<file path="config.mk">
export PLATFORM = asap7
export DESIGN_NAME = enum_state_recorder
export DESIGN_NICKNAME = d
export VERILOG_FILES = /design/src/rtl/enum_state_recorder.sv
export SDC_FILE = /design/constraint.sdc
export NUM_CORES = 1
export LEC_CHECK = 0
export BUFFER_PORTS_ARGS = -buffer_cell BUFx2_ASAP7_75t_R
export CAP_MARGIN = 20
export CORE_MARGIN = 1.2
export CORE_UTILIZATION = 40
export CORNER = TC
export DETAILED_ROUTE_END_ITERATION = 10
export PLACE_DENSITY = 0.69
export SLEW_MARGIN = 10
export SYNTH_ARGS = -nofsm -noshare
export SYNTH_HDL_FRONTEND = slang
export SYNTH_SLANG_ARGS = --single-unit
</file>
<file path="constraint.sdc">
# times in ps, capacitances in fF
create_clock -name clk -period 595 [get_ports clk]
set_clock_uncertainty 20 [all_clocks]
set_input_delay 29.75 -clock clk [delete_from_list [all_inputs] [get_ports clk]]
set_output_delay 29.75 -clock clk [all_outputs]
set_load 2 [all_outputs]
</file>
<file path="src/rtl/enum_state_recorder.sv">
// enum_state_recorder: samples a 2-bit enumerated state bus and logs every
//   transition as {old, new, dwell} into a small record FIFO drained over
//   valid/ready.
// Latency: a record formed at clock edge N is presented (rec_valid=1) in cycle N+1.
// Backpressure: rec_ready low stalls the head with rec_data held stable; when the
//   FIFO is full and nothing pops, new records are dropped and counted.
//
// Ports:
//   clk, rst          - rising-edge clock, synchronous active-high reset
//   state/state_valid - producer enum value and its qualifier
//   rec_valid/rec_ready/rec_data - record output {old[1:0], new[1:0], dwell}
//   fill              - current FIFO occupancy
//   illegal_seen      - sticky, a value >= NUM_STATES was sampled
//   overflow          - sticky, at least one record was dropped
//   drop_count        - saturating count of dropped records
module enum_state_recorder #(
  parameter int NUM_STATES = 4,
  parameter int CNT_W      = 8,
  parameter int DEPTH      = 4
) (
  input  logic                     clk,
  input  logic                     rst,
  input  logic [1:0]               state,
  input  logic                     state_valid,
  output logic                     rec_valid,
  input  logic                     rec_ready,
  output logic [4+CNT_W-1:0]       rec_data,
  output logic [$clog2(DEPTH):0]   fill,
  output logic                     illegal_seen,
  output logic                     overflow,
  output logic [7:0]               drop_count
);

  localparam int AW    = $clog2(DEPTH);
  localparam int REC_W = 4 + CNT_W;

  localparam logic [CNT_W-1:0] DWELL_ONE = 1;
  localparam logic [CNT_W-1:0] DWELL_MAX = '1;
  localparam logic [AW-1:0]    PTR_ONE   = 1;
  localparam logic [AW:0]      FILL_ONE  = 1;
  localparam logic [AW:0]      FILL_FULL = DEPTH;

  // Tracking state
  logic             primed_q, primed_d;
  logic [1:0]       prev_q, prev_d;
  logic [CNT_W-1:0] dwell_q, dwell_d;

  // FIFO state
  logic [REC_W-1:0] mem_q [DEPTH];
  logic [AW-1:0]    wr_ptr_q, wr_ptr_d;
  logic [AW-1:0]    rd_ptr_q, rd_ptr_d;
  logic [AW:0]      fill_q, fill_d;

  // Status
  logic             illegal_q, illegal_d;
  logic             overflow_q, overflow_d;
  logic [7:0]       drop_cnt_q, drop_cnt_d;

  // Datapath strobes
  logic             change;
  logic             sample_illegal;
  logic             pop;
  logic             full;
  logic             push_ok;
  logic             drop;
  logic [REC_W-1:0] rec_new;

  always_comb begin
    // A transition is only meaningful once a reference state has been captured.
    change         = state_valid && primed_q && (state != prev_q);
    sample_illegal = state_valid && (32'(state) >= NUM_STATES);
    rec_new        = {prev_q, state, dwell_q};

    pop     = (fill_q != '0) && rec_ready;
    full    = (fill_q == FILL_FULL);
    // A pop in the same cycle frees the slot, so a full FIFO still accepts.
    push_ok = change && (!full || pop);
    drop    = change && full && !pop;

    primed_d = primed_q;
    prev_d   = prev_q;
    dwell_d  = dwell_q;
    if (state_valid) begin
      if (!primed_q) begin
        primed_d = 1'b1;
        prev_d   = state;
        dwell_d  = DWELL_ONE;
      end else if (state == prev_q) begin
        if (dwell_q != DWELL_MAX) begin
          dwell_d = dwell_q + DWELL_ONE;
        end
      end else begin
        prev_d  = state;
        dwell_d = DWELL_ONE;
      end
    end

    fill_d = fill_q;
    case ({push_ok, pop})
      2'b10:   fill_d = fill_q + FILL_ONE;
      2'b01:   fill_d = fill_q - FILL_ONE;
      default: fill_d = fill_q;
    endcase

    // DEPTH is a power of two, so pointers wrap by natural overflow.
    wr_ptr_d = push_ok ? (wr_ptr_q + PTR_ONE) : wr_ptr_q;
    rd_ptr_d = pop     ? (rd_ptr_q + PTR_ONE) : rd_ptr_q;

    illegal_d  = illegal_q | sample_illegal;
    overflow_d = overflow_q | drop;
    drop_cnt_d = drop_cnt_q;
    if (drop && (drop_cnt_q != 8'hFF)) begin
      drop_cnt_d = drop_cnt_q + 8'd1;
    end
  end

  always_ff @(posedge clk) begin
    if (rst) begin
      primed_q   <= 1'b0;
      prev_q     <= 2'd0;
      dwell_q    <= '0;
      wr_ptr_q   <= '0;
      rd_ptr_q   <= '0;
      fill_q     <= '0;
      illegal_q  <= 1'b0;
      overflow_q <= 1'b0;
      drop_cnt_q <= 8'd0;
    end else begin
      primed_q   <= primed_d;
      prev_q     <= prev_d;
      dwell_q    <= dwell_d;
      wr_ptr_q   <= wr_ptr_d;
      rd_ptr_q   <= rd_ptr_d;
      fill_q     <= fill_d;
      illegal_q  <= illegal_d;
      overflow_q <= overflow_d;
      drop_cnt_q <= drop_cnt_d;
    end
  end

  // Storage is not reset; rec_data is masked while the FIFO is empty instead.
  always_ff @(posedge clk) begin
    if (!rst && push_ok) begin
      mem_q[wr_ptr_q] <= rec_new;
    end
  end

  assign rec_valid    = (fill_q != '0);
  assign rec_data     = rec_valid ? mem_q[rd_ptr_q] : '0;
  assign fill         = fill_q;
  assign illegal_seen = illegal_q;
  assign overflow     = overflow_q;
  assign drop_count   = drop_cnt_q;

endmodule

</file>
==> summary.txt, run 1 <==
Final worst-path cycle share - 65.5%
CTS Buf Count - 9
Die footprint - 200 sq um
Syn_nets - 431
Leading area contributor after synthesis - DFFHQNx1
Final Net Count - 452
First-pass GRT wire length - 1540 um
Critical path startpoint category - flop
Clock Sinks - 77
DPL Wire Length - 643 um
CP Class - reg2reg
Syn avg cell area - 0.130 sq um
Hold Buf Count CTS - 9
Seq/Total Area, Yosys - 40.7%
Max frequency - 2570 MHz
Cts repair resizes - 0
First-iteration detailed-routing DRC count - 71
Final ANT Viol Nets - 0
Hold crit path type - in2reg
Placed Cells - 509
TritonCTS clock tree - built
Die W - 14.1 um
Share of cells above drive strength 1 - 37.5%
M3 wire length - 426 um
Routed WL - 931 um
Slew headroom - 31.0%
DIE HEIGHT - 14.1 um
M4 wire len - 76 um
# Post-CTS Setup Buffers - 0
Via count - 3,496
# DRC - 0
Starting Density - 41.7%
Grt ovf - 0
Most frequent cells in the layout - 76 x DFFHQNx1, 62 x NAND2x1, 46 x INVx1
Count of inserted antenna diode cells - 0
Area growth, synth to finish - 8.03%
Overall Global Routing Usage - 6.04%
Final setup vio count - 0
Yosys top cell area share - 40.7%
PD cells - 5970 nW/um^2
Root Driver - BUFx4
Commonest non-fill, non-tap cell in the layout - DFFHQNx1
Io pins - 32
Max Fanout on Critical Path - 22
Max Cap Viol - 0
Leading post-synthesis cells by cell area - DFFHQNx1 41%, NAND2x1 9.8%, OA21x2 7.6%, OA211x2 6.1%, AND2x2 4.3%
Clock Tree Buf Depth - 2
Slew Limit Fails - 0
RSZ-0062 raised after global routing - no
Port Buffers - 30
Leak pwr - 55.5 nW
Worst-margin pin slew - 221 ps
Min Clock Period, post-route - 389 ps
WL per Instance - 1.74 um
Avg Vias per Cell - 6.53
Syn. warnings - 1
TNS Setup - 0 ps
VDD IR max - 1.48 mV
Clock latency on the worst-skew pair - 64 ps
Worst setup EP type - flop
Post-synthesis cell type count - 32
Largest net degree at the start of global routing - 49
Netlist Area Pre-Place - 55.2 sq um
Core Box Area - 132 sq um
Clk slew on worst S/H paths - 25 ps
Worst path arrival time - 421 ps
Vias in the first global route - 3,253
Final Hold Vio Count - 0
Drt pass-1 iters - 4
Top sig layer - M5
Required @ worst endpoint - 626 ps
Placer Congestion - 0.526
Synthesized flop and latch total - 77
Htree depth - 3
Final Non-Filler Cells - 535
Status - finished clean
Post-route M2 wirelength - 404 um
Syn Inst Count - 425
Row cnt - 42
-- state kept, by name, summed over array words and instances (netlist names), named ones only --
name and count:
drop_count 8, overflow 1, prev_q 2, wr_ptr_q 2
fill 3, mem_q 48, dwell_q 8, primed_q 1
rd_ptr_q 2
-- cell usage after synthesis, drive strengths merged --
cell	number
INV	49
OA211	29
AO32	2
OR4	7
AND4	8
NAND3	1
AO21	9
NOR2	12
OR2	1
NOR3	3
AO211	1
NAND2	62
BUF	30
AOI211	2
AOI21	20
AND5	2
OR5	7
OR3	8
OA21	41
TIELO	1
AND2	27
DFFHQN	77
XOR2	2
OAI21	2
AND3	12
XNOR2	10
-- cell type report --
class | instances | area (sq um)
Sequential cell | 77 | 22.5
Tap cell | 84 | 2.45
Inverter | 49 | 2.19
Clock inverter | 2 | 0.146
Fill cell | 676 | 72.7
Clock buffer | 14 | 1.63
Timing Repair Buffer | 40 | 2.92
Multi-Input combinational cell | 268 | 27.8
Tie cell | 1 | 0.0437
-- cell families after synthesis --
family	synth area share, %
compound gates	21.3
simple gates	25.5
xor+xnor	3.57
flops	40.7
buf+inv	8.90
other cells	0.0793
-- path summary, 6_finish.rpt --
kind / from / end / slack [ps] / cells after the start
hold / removal: state[0] / prev_q[0]$_SDFFE_PP0P_ / 3 / 3
hold reg to reg: overflow$_SDFF_PP0_ / overflow$_SDFF_PP0_ / 34 / 1
setup / recovery: prev_q[1]$_SDFFE_PP0P_ / mem_q[2][9]$_DFFE_PP_ / 206 / 5
setup reg to reg: prev_q[1]$_SDFFE_PP0P_ / mem_q[2][9]$_DFFE_PP_ / 206 / 5
-- per-stage QoR --
step / cell area (sq um) / util (%) / total power [mW] / worst slack (ps) / hold slack [ps]
finish: 59.6 / 45.1 / 0.356 / 206 / 2.54
global route: 59.6 / 45.1 / 0.367 / 192 / 0.128
CTS: 59.5 / 45.0 / 0.357 / 206 / 0.968
detailed placement: 57.1 / 43.2 / 0.259 / 206 / 34.6
global placement: 57.1 / 43.2 / 0.259 / 214 / 34.4
floorplan: 55.2 / - / 0.254 / 302 / 17.9
-- where the power goes --
group	switching (mW)	internal (mW)
registers	0.0155	0.183
logic	0.0216	0.0339
clock network	0.0516	0.0502
total	0.0887	0.267
-- worst max-delay path, cell delays in order (launching register included) --
cell and delay (ps):
DFFHQNx1 83, XNOR2x2 41, OA211x2 48, AND5x1 120
AND2x2 45, AO21x1 16
-- metal layers --
layer	track usage (%)	up-vias
M1	-	1456
M2	14.1	1876
M3	11.3	140
M4	2.41	24
M5	1.87	0
M6	0	0
M7	0	-
No activity file was read; power rests on OpenSTA's default activity.
==> inputs of run 2 (changes only) <==
--- a/config.mk
+++ b/config.mk
@@ -11,7 +11,7 @@
 export CORE_UTILIZATION = 40
 export CORNER = TC
 export DETAILED_ROUTE_END_ITERATION = 10
-export PLACE_DENSITY = 0.69
+export PLACE_DENSITY = 0.71
 export SLEW_MARGIN = 10
 export SYNTH_ARGS = -nofsm -noshare
 export SYNTH_HDL_FRONTEND = slang
==> constraint.sdc (replaced) <==
# times in ps, capacitances in fF
create_clock -name clk -period 310 [get_ports clk]
set_clock_uncertainty 20 [all_clocks]
set_input_delay 15.5 -clock clk [delete_from_list [all_inputs] [get_ports clk]]
set_output_delay 15.5 -clock clk [all_outputs]
set_load 2 [all_outputs]
==> summary.txt, run 2 (synthesis results as in run 1) <==
Status - finished clean (unchanged)
Starting Density - 41.7% (unchanged)
Final Hold Vio Count - 0 (unchanged)
Final Net Count - 491 (was 452)
Min Clock Period, post-route - 302 ps (was 389 ps)
Avg Vias per Cell - 6.64 (was 6.53)
Area growth, synth to finish - 16.8% (was 8.03%)
Slew headroom - 81.4% (was 31.0%)
Grt ovf - 0 (unchanged)
RSZ-0062 raised after global routing - yes (was no)
CTS Buf Count - 9 (unchanged)
Via count - 3,811 (was 3,496)
DIE HEIGHT - 14.1 um (unchanged)
Worst hold slack - 3.04 ps (was 2.54 ps)
Die W - 14.1 um (unchanged)
Largest net degree at the start of global routing - 45 (was 49)
Placer Congestion - 0.516 (was 0.526)
Post-route M2 wirelength - 420 um (was 404 um)
WL per Instance - 1.79 um (was 1.74 um)
Io pins - 32 (unchanged)
TNS Setup - 0 ps (unchanged)
Root Driver - BUFx4 (unchanged)
Worst-margin pin slew - 59.6 ps (was 221 ps)
Largest register FFs - 48 (unchanged)
TritonCTS clock tree - built (unchanged)
Share of cells above drive strength 1 - 42.7% (was 37.5%)
VDD IR max - 3.03 mV (was 1.48 mV)
DPL Wire Length - 689 um (was 643 um)
PD cells - 10,800 nW/um^2 (was 5970 nW/um^2)
Commonest non-fill, non-tap cell in the layout - DFFHQNx1 (unchanged)
Overall Global Routing Usage - 6.35% (was 6.04%)
M3 wire length - 494 um (was 426 um)
First-pass GRT wire length - 1620 um (was 1540 um)
M4 wire len - 90 um (was 76 um)
Util after Layout - 48.7% (was 45.1%)
Row cnt - 42 (unchanged)
Slew Limit Fails - 0 (unchanged)
Max frequency - 3310 MHz (was 2570 MHz)
Final worst-path cycle share - 97.5% (was 65.5%)
Placed Cells - 534 (was 509)
Hold crit path type - in2reg (unchanged)
Hold Crit Start - rec_ready (was state[0])
Clock Tree Buf Depth - 2 (unchanged)
Filler cells - 639 (was 676)
Count of inserted antenna diode cells - 0 (unchanged)
Clock latency on the worst-skew pair - 64 ps (about the same)
Critical path startpoint - fill[0]$_SDFFE_PP0P_ (was prev_q[1]$_SDFFE_PP0P_)
Max Cap Viol - 0 (unchanged)
Leak pwr - 67.5 nW (was 55.5 nW)
Port Buffers - 30 (unchanged)
Core Box Area - 132 sq um (unchanged)
Largest Register - mem_q (unchanged)
Htree depth - 3 (unchanged)
Tot Pwr - 693 uW (was 356 uW)
# DRC - 0 (unchanged)
Most frequent cells in the layout - 76 x DFFHQNx1, 62 x NAND2x1, 45 x INVx1 (was 76 x DFFHQNx1, 62 x NAND2x1, 46 x INVx1)
Worst path arrival time - 336 ps (was 421 ps)
Final ANT Viol Nets - 0 (unchanged)
Die footprint - 200 sq um (unchanged)
Clk slew on worst S/H paths - 24 ps (was 25 ps)
Max Fanout on Critical Path - 20 (was 22)
FF-to-FF Start - fill[0]$_SDFFE_PP0P_ (was prev_q[1]$_SDFFE_PP0P_)
Critical path startpoint category - flop (unchanged)
Final Non-Filler Cells - 574 (was 535)
Worst setup EP type - flop (unchanged)
Clock Sinks - 77 (unchanged)
Routed WL - 1030 um (was 931 um)
CP Class - reg2reg (unchanged)
Vias in the first global route - 3,474 (was 3,253)
First-iteration detailed-routing DRC count - 70 (was 71)
Required @ worst endpoint - 344 ps (was 626 ps)
Drt pass-1 iters - 4 (unchanged)
Final setup vio count - 0 (unchanged)
## run 2: area by class of cell
class	count	area, sq um	area share (%)
inverter	49	2.20	3.42
multi-input combinational	268	27.8	43.1
clock inverter	2	0.175	0.272
timing repair buffer	79	7.73	12.0
tap	84	2.45	3.80
sequential	77	22.5	34.9
tie	1	0.0437	0.0679
clock buffer	14	1.59	2.47
## run 2: repair_timing
action	in CTS	in global routing
hold buffers	14	1
hold endpoints to repair	28	1
resized for setup	2	19
setup endpoints to repair	12	9
cloned	0	4
setup buffers	4	1
pin swaps	0	2
## run 2: critical path: stages (launching register included)
cell      delay (ps)
DFFHQNx1          60
BUFx3             24
INVx2              7
OR4x1             57
AND5x1            45
BUFx6f            28
NAND2x1           17
OA21x2            24
## run 2: path summary, 6_finish.rpt
| path | endpoint | slack (ps) | cells after the start |
|---|---|---|---|
| worst max-delay path | mem_q[2][2]$_DFFE_PP_ | 8 | 7 |
| worst min-delay path | fill[2]$_SDFFE_PP0P_ | 3 | 5 |
| worst max register to register | mem_q[2][2]$_DFFE_PP_ | 8 | 7 |
| worst min register to register | mem_q[1][5]$_DFFE_PP_ | 34 | 1 |
## run 2: power breakdown
| group | switching, mW | leakage, nW | total [mW] | internal, mW |
|---|---|---|---|---|
| Combinational | 0.0453 | 48.2 | 0.117 | 0.0713 |
| Clock | 0.103 | 2.17 | 0.198 | 0.0945 |
| Sequential | 0.0281 | 17.1 | 0.379 | 0.351 |
## run 2: stage by stage
| stage | instance area (sq um) | setup slack [ps] |
|---|---|---|
| 6_report | 64.4 | 7.84 |
| 5_1_grt | 64.4 | -0.856 |
| 4_1_cts | 62.9 | 5.10 |
| 3_5_place_dp | 59.6 | 16.3 |
| 3_3_place_gp | 59.6 | 19.1 |
| 2_1_floorplan | 55.2 | 16.8 |
## run 2: per-layer routing
| layer | track usage [%] | share of wire (%) |
|---|---|---|
| M2 | 14.4 | 41 |
| M3 | 12.0 | 48 |
| M4 | 2.65 | 8.8 |
| M5 | 2.10 | 2.2 |
| M6 | 0 | 0 |
| M7 | 0 | 0 |
==> inputs of run 3 (changes only) <==
--- a/config.mk
+++ b/config.mk
@@ -5,6 +5,7 @@
 export SDC_FILE = /design/constraint.sdc
 export NUM_CORES = 1
 export LEC_CHECK = 0
+export ABC_AREA = 1
 export BUFFER_PORTS_ARGS = -buffer_cell BUFx2_ASAP7_75t_R
 export CAP_MARGIN = 20
 export CORE_MARGIN = 1.2
==> summary.txt, run 3 <==
Synthesized flop and latch total - 77 (unchanged)
Die W - 14.6 um (was 14.1 um)
Leading area contributor after synthesis - DFFHQNx1 (unchanged)
Slew Limit Fails - 0 (unchanged)
Avg Vias per Cell - 6.52 (was 6.64)
Grt ovf - 0 (unchanged)
Clk slew on worst S/H paths - 24 ps (about the same)
Share of cells above drive strength 1 - 22.6% (was 42.7%)
Overall Global Routing Usage - 6.75% (was 6.35%)
Placer Congestion - 0.538 (was 0.516)
Commonest non-fill, non-tap cell in the layout - AO21x1 (was DFFHQNx1)
Final Hold Vio Count - 0 (unchanged)
Final Net Count - 542 (was 491)
VDD IR max - 4.31 mV (was 3.03 mV)
Status - finished clean (unchanged)
Tot Pwr - 971 uW (was 693 uW)
Syn_nets - 495 (was 431)
Hold Crit Depth - 4 (was 5)
Slowest CP cell - DFFHQNx1 (unchanged)
TritonCTS clock tree - built (unchanged)
Reg2Reg Depth - 7 (unchanged)
Min Clock Period, post-route - 297 ps (was 302 ps)
Required @ worst endpoint - 341 ps (was 344 ps)
Critical path startpoint category - flop (unchanged)
WL per Instance - 1.78 um (was 1.79 um)
Final setup vio count - 0 (unchanged)
# DRC - 0 (unchanged)
Syn Inst Count - 489 (was 425)
Largest register FFs - 48 (unchanged)
Largest Register - mem_q (unchanged)
Core Box Area - 144 sq um (was 132 sq um)
Filler cells - 723 (was 639)
Most frequent cell after synthesis - AO21x1 (was DFFHQNx1)
Area growth, synth to finish - 13.0% (was 16.8%)
Syn avg cell area - 0.122 sq um (was 0.130 sq um)
Largest net degree at the start of global routing - 38 (was 45)
Critical-path cell list - XNOR2x1 > OAI21x1 > NOR2x2 > NAND2x2 > INVx4 > AO21x1 > NAND2x1 (was BUFx3 > INVx2 > OR4x1 > AND5x1 > BUFx6f > NAND2x1 > OA21x2)
First-iteration detailed-routing DRC count - 71 (was 70)
Syn. warnings - 1 (unchanged)
Die footprint - 214 sq um (was 200 sq um)
Leak pwr - 61.0 nW (was 67.5 nW)
Clock Sinks - 77 (unchanged)
Clock latency on the worst-skew pair - 64 ps (about the same)
Post-synthesis cell type count - 30 (was 32)
Clock Tree Buf Depth - 2 (unchanged)
Final worst-path cycle share - 95.7% (was 97.5%)
Seq/Total Area, Yosys - 37.6% (was 40.7%)
Port Buffers - 30 (unchanged)
Max Fanout on Critical Path - 37 (was 20)
CTS Buf Count - 9 (unchanged)
Final ANT Viol Nets - 0 (unchanged)
Htree depth - 3 (unchanged)
DPL Wire Length - 800 um (was 689 um)
Most frequent cells in the layout - 100 x AO21x1, 77 x DFFHQNx1, 71 x NAND2x1 (was 76 x DFFHQNx1, 62 x NAND2x1, 45 x INVx1)
Synth top cells by count - 100 x AO21x1, 77 x DFFHQNx1, 71 x NAND2x1, 52 x OR3x1, 38 x INVx1 (was 77 x DFFHQNx1, 62 x NAND2x1, 46 x INVx1, 41 x OA21x2, 29 x OA211x2)
Yosys top cell area share - 37.6% (was 40.7%)
CP max stage delay - 67 ps (was 60 ps)
Max Cap Viol - 0 (unchanged)
Ys flop type - DFFHQNx1 (unchanged)
Via count - 4,104 (was 3,811)
CP delay by family, top - compound AO/OA/AOI/OAI gates (was simple AND/OR/NAND/NOR gates)
TNS Setup - 0 ps (unchanged)
Worst-margin pin slew - 103 ps (was 59.6 ps)
Slew headroom - 67.7% (was 81.4%)
Cell count along the critical path - 7 (unchanged)
Routed WL - 1120 um (was 1030 um)
First-pass GRT wire length - 1860 um (was 1620 um)
Vias in the first global route - 3,945 (was 3,474)
Max frequency - 3370 MHz (was 3310 MHz)
Hold crit path type - in2reg (unchanged)
DIE HEIGHT - 14.6 um (was 14.1 um)
Starting Density - 41.4% (was 41.7%)
Fraction of registers with async set/reset - 0% (unchanged)
Buf+Inv Stages, Crit Path - 1 (was 3)
Worst setup EP type - flop (unchanged)
Netlist Area Pre-Place - 59.7 sq um (was 55.2 sq um)
CP Class - reg2reg (unchanged)
Drt pass-1 iters - 4 (unchanged)
PD cells - 14,400 nW/um^2 (was 10,800 nW/um^2)
Root Driver - BUFx4 (unchanged)
RSZ-0062 raised after global routing - no (was yes)
Io pins - 32 (unchanged)
Leading post-synthesis cells by cell area - DFFHQNx1 38%, AO21x1 15%, NAND2x1 10%, OR3x1 7.6%, AOI21x1 5.5% (was DFFHQNx1 41%, NAND2x1 9.8%, OA21x2 7.6%, OA211x2 6.1%, AND2x2 4.3%)
Worst path arrival time - 327 ps (was 336 ps)
Row cnt - 44 (was 42)
Count of inserted antenna diode cells - 0 (unchanged)
## run 3: changes by cell type after synthesis, sizes merged, moves of 6 or more
cell / delta
XNOR2: -7
OA21: -33
NAND2: +13
OR3: +44
OAI21: +9
XOR2: +6
NOR2: +11
AO21: +91
OR5: -7
AND4: -7
OA211: -29
AND2: -16
AOI21: +8
## run 3: report_power, final
group          total (mW)  switching (mW)  leakage [nW]  internal, mW
registers           0.396          0.0263          17.0         0.370
clock network       0.250           0.103          3.22         0.147
logic               0.325           0.180          40.8         0.145
## run 3: worst min-delay path, delay by kind of cell
| kind | cells | cell delay (ps) |
|---|---|---|
| buffers and inverters | 3 | 72 |
| AOI/OAI and AO/OA | 1 | 13 |
## run 3: per-layer routing
| layer | wire length (um) | part of all wire, % | up-vias | GRT usage, % |
|---|---|---|---|---|
| M7 | 0 | 0 | - | 0 |
| M6 | 0 | 0 | 0 | 0 |
| M5 | 26 | 2.3 | 0 | 1.80 |
| M4 | 89 | 7.9 | 29 | 2.35 |
| M3 | 554 | 49 | 172 | 13.7 |
| M2 | 449 | 40 | 2191 | 14.9 |
| M1 | - | - | 1712 | - |
## run 3: repair_timing
action,in CTS,in global routing
hold buffers,11,1
endpoints found under the hold margin,30,1
pin swaps,0,1
setup buffers,0,1
setup endpoints to repair,12,13
resized for setup,1,6
## run 3: cells by family after synthesis
family	after synthesis	share of synthesized area (%)
and+or+nand+nor	179	27.8
xor gates and xnor gates	11	3.00
other	1	0.0732
DFF	77	37.6
buffers and inverters	72	7.37
AOI/OAI and AO/OA	149	24.1
## run 3: cell type report
class	count	area (sq um)	share of cell area, %
multi-input combinational	339	32.8	48.6
sequential	77	22.5	33.3
timing repair buffer	64	5.13	7.60
tap	88	2.57	3.80
clock buffer	16	2.38	3.52
inverter	44	2.10	3.11
tie	1	0.0437	0.0648
## run 3: final timing paths
kind / start / end / slack [ps]
max: prev_q[0]$_SDFFE_PP0P_ / mem_q[2][10]$_DFFE_PP_ / 13
min: rst / drop_count[7]$_SDFFE_PP0P_ / 1
max reg2reg: prev_q[0]$_SDFFE_PP0P_ / mem_q[2][10]$_DFFE_PP_ / 13
min reg2reg: overflow$_SDFF_PP0_ / overflow$_SDFF_PP0_ / 35
## run 3: through the flow
step / hold WS [ps] / cells / utilization, % / cell area [sq um] / setup WS, ps
floorplan: 4.73 / 489 / - / 59.7 / 17.7
global placement: 31.8 / 600 / 44.4 / 64.0 / 19.4
detailed placement: 32.0 / 600 / 44.4 / 64.0 / 15.7
CTS: 0.230 / 627 / 46.6 / 67.2 / 2.69
global route: 0.816 / 629 / 46.8 / 67.5 / 0.571
finish: 1.19 / 629 / 46.8 / 67.5 / 13.3
